<file path="src/rtl/alu_pkg.sv">
// Shared constants, instruction layout and decode helpers for the ALU issue stage.
// The ALU_ISSUE_FORWARD_EN macro (consumed by alu_issue) enables the writeback bypass.
package alu_pkg;
  localparam int XLEN = 32;
  localparam int NREG = 32;
  localparam int OPW  = 5;
  localparam int RW   = 5;
  localparam int IMMW = 11;

  localparam logic [OPW-1:0] OP_NOP = 5'b11111;

  localparam int OP_LSB   = 27;
  localparam int RD_LSB   = 22;
  localparam int RS1_LSB  = 17;
  localparam int RS2_LSB  = 12;
  localparam int UIMM_BIT = 11;
  localparam int IMM_LSB  = 0;

  typedef struct packed {
    logic [OPW-1:0]  opcode;
    logic [RW-1:0]   rd;
    logic [RW-1:0]   rs1;
    logic [RW-1:0]   rs2;
    logic            use_imm;
    logic [IMMW-1:0] imm;
  } instr_t;

  function automatic instr_t decode(input logic [31:0] w);
    instr_t d;
    d.opcode  = w[OP_LSB  +: OPW];
    d.rd      = w[RD_LSB  +: RW];
    d.rs1     = w[RS1_LSB +: RW];
    d.rs2     = w[RS2_LSB +: RW];
    d.use_imm = w[UIMM_BIT];
    d.imm     = w[IMM_LSB +: IMMW];
    return d;
  endfunction

  function automatic logic [XLEN-1:0] sext_imm(input logic [IMMW-1:0] imm);
    return {{(XLEN-IMMW){imm[IMMW-1]}}, imm};
  endfunction
endpackage

</file>
<file path="src/rtl/alu_regfile.sv">
// 32-entry register file: two combinational read ports, one clocked write port.
// r0 is never written and always reads zero.
module alu_regfile
  import alu_pkg::*;
(
  input  logic            clk,
  input  logic            rst,
  input  logic [RW-1:0]   ra0,
  input  logic [RW-1:0]   ra1,
  output logic [XLEN-1:0] rdata0,
  output logic [XLEN-1:0] rdata1,
  input  logic            we,
  input  logic [RW-1:0]   wa,
  input  logic [XLEN-1:0] wd
);
  logic [NREG-1:0][XLEN-1:0] mem_q, mem_d;

  always_comb begin
    mem_d = mem_q;
    if (we && wa != '0) mem_d[wa] = wd;
  end

  always_ff @(posedge clk or posedge rst) begin
    if (rst) mem_q <= '0;
    else     mem_q <= mem_d;
  end

  assign rdata0 = (ra0 == '0) ? '0 : mem_q[ra0];
  assign rdata1 = (ra1 == '0) ? '0 : mem_q[ra1];
endmodule

</file>
<file path="src/rtl/alu_issue.sv">
// Operand fetch / issue stage ahead of the ALU: one-entry buffer, busy scoreboard, writeback port.
// Define ALU_ISSUE_FORWARD_EN to bypass same-cycle writeback data into hazard check and operands.
module alu_issue
  import alu_pkg::*;
(
  input  logic            clk,
  input  logic            rst,
  input  logic            in_valid,
  output logic            in_ready,
  input  logic [31:0]     in_instr,
  output logic [OPW-1:0]  alu_opcode,
  output logic [XLEN-1:0] alu_a,
  output logic [XLEN-1:0] alu_b,
  output logic            alu_enable,
  output logic [RW-1:0]   alu_rd,
  input  logic            wb_en,
  input  logic [RW-1:0]   wb_rd,
  input  logic [XLEN-1:0] wb_data,
  output logic [15:0]     stall_cnt
);
  logic            buf_valid_q, buf_valid_d;
  instr_t          buf_q, buf_d;
  logic [NREG-1:0] busy_q, busy_d;
  logic [OPW-1:0]  alu_opcode_q, alu_opcode_d;
  logic [XLEN-1:0] alu_a_q, alu_a_d, alu_b_q, alu_b_d;
  logic            alu_enable_q, alu_enable_d;
  logic [RW-1:0]   alu_rd_q, alu_rd_d;
  logic [15:0]     stall_cnt_q, stall_cnt_d;

  logic [XLEN-1:0] r1, r2, op_a, op_b;
  logic            is_nop, hazard, issue_now, accept;
  logic            fwd1, fwd2, fwdd;

  alu_regfile u_rf (
    .clk    (clk),
    .rst    (rst),
    .ra0    (buf_q.rs1),
    .ra1    (buf_q.rs2),
    .rdata0 (r1),
    .rdata1 (r2),
    .we     (wb_en),
    .wa     (wb_rd),
    .wd     (wb_data)
  );

  always_comb begin
    fwd1 = 1'b0;
    fwd2 = 1'b0;
    fwdd = 1'b0;
`ifdef ALU_ISSUE_FORWARD_EN
    fwd1 = wb_en && wb_rd == buf_q.rs1 && buf_q.rs1 != '0;
    fwd2 = wb_en && wb_rd == buf_q.rs2 && buf_q.rs2 != '0;
    fwdd = wb_en && wb_rd == buf_q.rd  && buf_q.rd  != '0;
`endif
    is_nop    = buf_q.opcode == OP_NOP;
    // NOPs bypass the hazard check entirely so they never accumulate stall cycles
    hazard    = buf_valid_q && !is_nop &&
                ((busy_q[buf_q.rs1] && !fwd1) ||
                 (!buf_q.use_imm && busy_q[buf_q.rs2] && !fwd2) ||
                 (busy_q[buf_q.rd] && !fwdd));
    issue_now = buf_valid_q && !hazard && !is_nop;
    in_ready  = !buf_valid_q || issue_now;
    accept    = in_valid && in_ready;
    op_a      = fwd1 ? wb_data : r1;
    op_b      = buf_q.use_imm ? sext_imm(buf_q.imm) : (fwd2 ? wb_data : r2);
  end

  always_comb begin
    buf_d       = accept ? decode(in_instr) : buf_q;
    buf_valid_d = buf_valid_q;
    if (accept)                                buf_valid_d = 1'b1;
    else if (issue_now || (buf_valid_q && is_nop)) buf_valid_d = 1'b0;

    // clear first so a same-edge issue to the same rd leaves the bit set
    busy_d = busy_q;
    if (wb_en && wb_rd != '0)         busy_d[wb_rd]    = 1'b0;
    if (issue_now && buf_q.rd != '0)  busy_d[buf_q.rd] = 1'b1;

    alu_enable_d = issue_now;
    alu_opcode_d = issue_now ? buf_q.opcode : alu_opcode_q;
    alu_rd_d     = issue_now ? buf_q.rd     : alu_rd_q;
    alu_a_d      = issue_now ? op_a         : alu_a_q;
    alu_b_d      = issue_now ? op_b         : alu_b_q;

    stall_cnt_d = stall_cnt_q;
    if (hazard && stall_cnt_q != 16'hFFFF) stall_cnt_d = stall_cnt_q + 16'd1;
  end

  always_ff @(posedge clk or posedge rst) begin
    if (rst) begin
      buf_valid_q  <= 1'b0;
      buf_q        <= '0;
      busy_q       <= '0;
      alu_enable_q <= 1'b0;
      alu_opcode_q <= '0;
      alu_rd_q     <= '0;
      alu_a_q      <= '0;
      alu_b_q      <= '0;
      stall_cnt_q  <= '0;
    end else begin
      buf_valid_q  <= buf_valid_d;
      buf_q        <= buf_d;
      busy_q       <= busy_d;
      alu_enable_q <= alu_enable_d;
      alu_opcode_q <= alu_opcode_d;
      alu_rd_q     <= alu_rd_d;
      alu_a_q      <= alu_a_d;
      alu_b_q      <= alu_b_d;
      stall_cnt_q  <= stall_cnt_d;
    end
  end

  assign alu_enable = alu_enable_q;
  assign alu_opcode = alu_opcode_q;
  assign alu_rd     = alu_rd_q;
  assign alu_a      = alu_a_q;
  assign alu_b      = alu_b_q;
  assign stall_cnt  = stall_cnt_q;
endmodule

</file>
<file path="config.mk">
export PLATFORM = ihp-sg13g2
export DESIGN_NAME = alu_issue
export DESIGN_NICKNAME = d
export VERILOG_FILES = /design/src/rtl/alu_pkg.sv /design/src/rtl/alu_regfile.sv /design/src/rtl/alu_issue.sv
export SDC_FILE = /design/constraint.sdc
export NUM_CORES = 2
export LEC_CHECK = 0
export BUFFER_PORTS_ARGS = -buffer_cell sg13g2_buf_4
export CAP_MARGIN = 10
export CORE_MARGIN = 22
export CORE_UTILIZATION = 45
export CTS_CLUSTER_SIZE = 8
export DETAILED_ROUTE_END_ITERATION = 10
export GPL_TIMING_DRIVEN = 0
export PLACE_DENSITY = 0.64
export SLEW_MARGIN = 25
export SYNTH_ARGS = -nofsm -noshare
export SYNTH_HDL_FRONTEND = slang
export SYNTH_SLANG_ARGS = --single-unit
</file>
<file path="constraint.sdc">
create_clock -name clk -period 26.5 [get_ports clk]
set_input_delay 1.325 -clock clk [delete_from_list [all_inputs] [get_ports clk]]
set_output_delay 1.325 -clock clk [all_outputs]
set_load 0.02 [all_outputs]
</file>
==> results.json <==
{
  "die_w_um": 537,
  "setup_viol": 0,
  "ys_types": 35,
  "tightest_slew_ns": 0.842,
  "detail_route.wl_per_cell_um": 67.4,
  "fin_setup_tns_ns": 0,
  "ant_nets": 0,
  "post-dp-hpwl_mm": 262,
  "syn_to_final_growth_pct": 14.3,
  "dpl_worst_slack_ns": 22.66,
  "tap_cells": 0,
  "dieHeight_um": 537,
  "slew_violations": 0,
  "crit_family": "buffers and inverters",
  "routed-wl-metal4_mm": 21.8,
  "synth.top_cell.area_share_pct": 51.4,
  "grt_pass1_wl_mm": 444,
  "totalWireLength_mm": 334,
  "firstDrtPassIters": 5,
  "num_rows": 130,
  "crit_buf_inv": 9,
  "crit_fanout": 8,
  "ctsHoldBuffers": 0,
  "drc": 0,
  "ctsLongestPathBuffers": 4,
  "yosys_warnings": 1,
  "grt_antenna_before_repair": 7,
  "grt_setup_unrepaired": "false",
  "dr.first_iter.drc_count": 3843,
  "setup_ws_ns": 22.19,
  "synth_seq_cells": 1147,
  "final_hold_viol_count": 0,
  "slowest_delay_ns": 0.32,
  "fin_skew_ns": 0.0105,
  "fmax_mhz": 232,
  "wl_metal3_mm": 158,
  "numCtsBuffers": 193,
  "crit_type": "reg -> out",
  "hp-class": "reg -> reg",
  "cts_root_buffer": "buf_16",
  "synth.area.top_cells": "dfrbpq_1 51%, mux4_1 20%, mux2_1 19%, buf_1 2.2%, buf_2 1.2%",
  "end_kind": "primary output",
  "whs_ns": 0.281,
  "vdd_drop_max_mv": 1.12,
  "wl_metal2_mm": 151,
  "yosysSeqAreaShare_pct": 51.4,
  "grt_pass1_vias": 42700,
  "grt_overflow_total": 0,
  "clk_pin_slew_ns": 0.03,
  "fanout_violations": 1,
  "synth_area_leader_cell": "dfrbpq_1",
  "cts.sinks": 1147,
  "clk_latency_ns": 0.43,
  "drive_above_1_share_pct": 10.5,
  "syn_inst": 4029,
  "cp_common_cell": "buf_8",
  "initial_core_util_pct": 45.2,
  "outcome": "finished with violations",
  "num_vias": 41900,
  "final_nets": 5014,
  "ios": 165,
  "cpMaxStageDelayCell": "buf_1",
  "path_cells": "buf_8 -> buf_1 -> buf_8 -> buf_1 -> mux4_1 -> a221oi_1 -> o21ai_1 -> or4_1 -> buf_8 -> buf_8 -> buf_1 -> buf_2 -> nand2_1 -> buf_4",
  "h-tree-depth": 5,
  "violations": "max-fanout violations",
  "n_fill_cell": 12300,
  "min_period_ns": 4.31,
  "cts_resized": 0,
  "synth_common_cells": "1159 x mux2_1, 1147 x dfrbpq_1, 577 x mux4_1, 326 x buf_1, 141 x buf_2",
  "cap_violations": 0,
  "relSlewSlack_pct": 66.4,
  "grt_usage_pct": 14.5,
  "arrival_ns": 2.99,
  "syn-num-nets": 4102,
  "portBuffers": 128,
  "synth_area_um2": 109000,
  "ys.flop_type": "dfrbpq_1",
  "postLayoutCellArea_um2": 125000,
  "postCtsSetupBuffers": 0,
  "yosysMostFrequentCell": "mux2_1",
  "timing.final.crit_share_pct": 16.3,
  "p_per_area_nw_per_um2": 62.2,
  "gp_congestion": 0.492,
  "coreArea_um2": 242000,
  "cts_tree": "done",
  "post_dp_cell_area_um2": 116000,
  "required_ns": 25.17,
  "via_per_inst": 8.45,
  "grt_max_degree": 17,
  "cp-start-kind": "flop",
  "syn_area_per_cell_um2": 27.2,
  "p_leak_nw": 8340,
  "die_area_um2": 289000
}
==> worst paths after layout <==
path,startpoint,to,slack [ns],depth (start not counted)
min in group asynchronous,rst,u_rf.mem_q[278]$_DFFE_PP0P_,1.88,5
max in group asynchronous,rst,u_rf.mem_q[77]$_DFFE_PP0P_,23.64,8
setup reg to reg,buf_q[19]$_DFFE_PP0P_,alu_a[7]$_DFFE_PP0P_,22.52,13
setup / recovery,buf_q[23]$_DFFE_PP0P_,in_ready,22.19,14
hold reg to reg,alu_b[8]$_DFFE_PP0P_,alu_b[8]$_DFFE_PP0P_,0.28,2
hold / removal,alu_b[8]$_DFFE_PP0P_,alu_b[8]$_DFFE_PP0P_,0.28,2
==> metrics by stage <==
step	utilization, %	instances	power [mW]
2_1_floorplan	-	4029	5.10
3_3_place_gp	45.9	4157	6.09
3_5_place_dp	47.7	4746	6.00
4_1_cts	51.6	4956	7.71
5_1_grt	51.6	4956	7.94
6_report	51.6	4958	7.78
==> worst min-delay path, delay by kind of cell, from the launching register on <==
| family | cells | cell delay (ns) |
|---|---|---|
| AOI/OAI and AO/OA | 1 | 0.04 |
| DFF | 1 | 0.17 |
| and+or+nand+nor | 1 | 0.04 |
==> layout make-up <==
cell class / instances / area (um2) / area share (%)
Antenna cell: 2 / 10.9 / 0.00870
Timing Repair Buffer: 717 / 6130 / 4.90
Sequential cell: 1147 / 56200 / 44.9
Multi-Input combinational cell: 2310 / 48500 / 38.8
Clock buffer: 210 / 9530 / 7.61
Buffer: 496 / 4280 / 3.42
Inverter: 76 / 417 / 0.334
==> sequential cells by signal, summed over array words and instances (netlist names) <==
signal,flops
alu_a,32
alu_b,32
alu_enable,1
alu_opcode,5
alu_rd,5
buf_q,32
buf_valid_q,1
busy_q,31
stall_cnt,16
u_rf.mem_q,992
==> cell usage in the layout (no fill, tap or decap), types with 18 or more instances in the layout <==
cell type and instances:
mux4_1 577, inv_1 74, a21oi_1 18, o21ai_1 105, nor2_1 28, mux2_1 1159
buf_2 141, buf_1 915, buf_16 213, a21o_1 36, and2_1 24, a22oi_1 100
nand2b_1 41, dfrbpq_1 1147, nor3_1 18, nand2_1 100, nor2b_1 35, buf_4 141
==> cells by family (layout without fill, tap and decap cells) <==
family,after synthesis,in the layout,synth area share [%]
flops,1147,1147,51.4
other cells,0,2,0
buf+inv,572,1499,4.29
simple gates,293,293,2.33
compound gates,267,267,2.54
mux,1736,1736,39.3
xor+xnor,14,14,0.186
==> metal layers <==
metal,vias to the layer above,part of all wire (%),track usage [%]
Metal1,18700,-,-
Metal5,-,1.1,0.476
Metal3,1820,47,24.9
Metal2,21200,45,32.0
Metal4,155,6.5,1.51
==> power breakdown <==
group	switching [mW]	total, mW	internal, mW
clock network	0.575	1.73	1.15
registers	0.192	3.06	2.86
logic	1.46	2.99	1.53
Note: power is estimated with default switching activity, not from simulation.
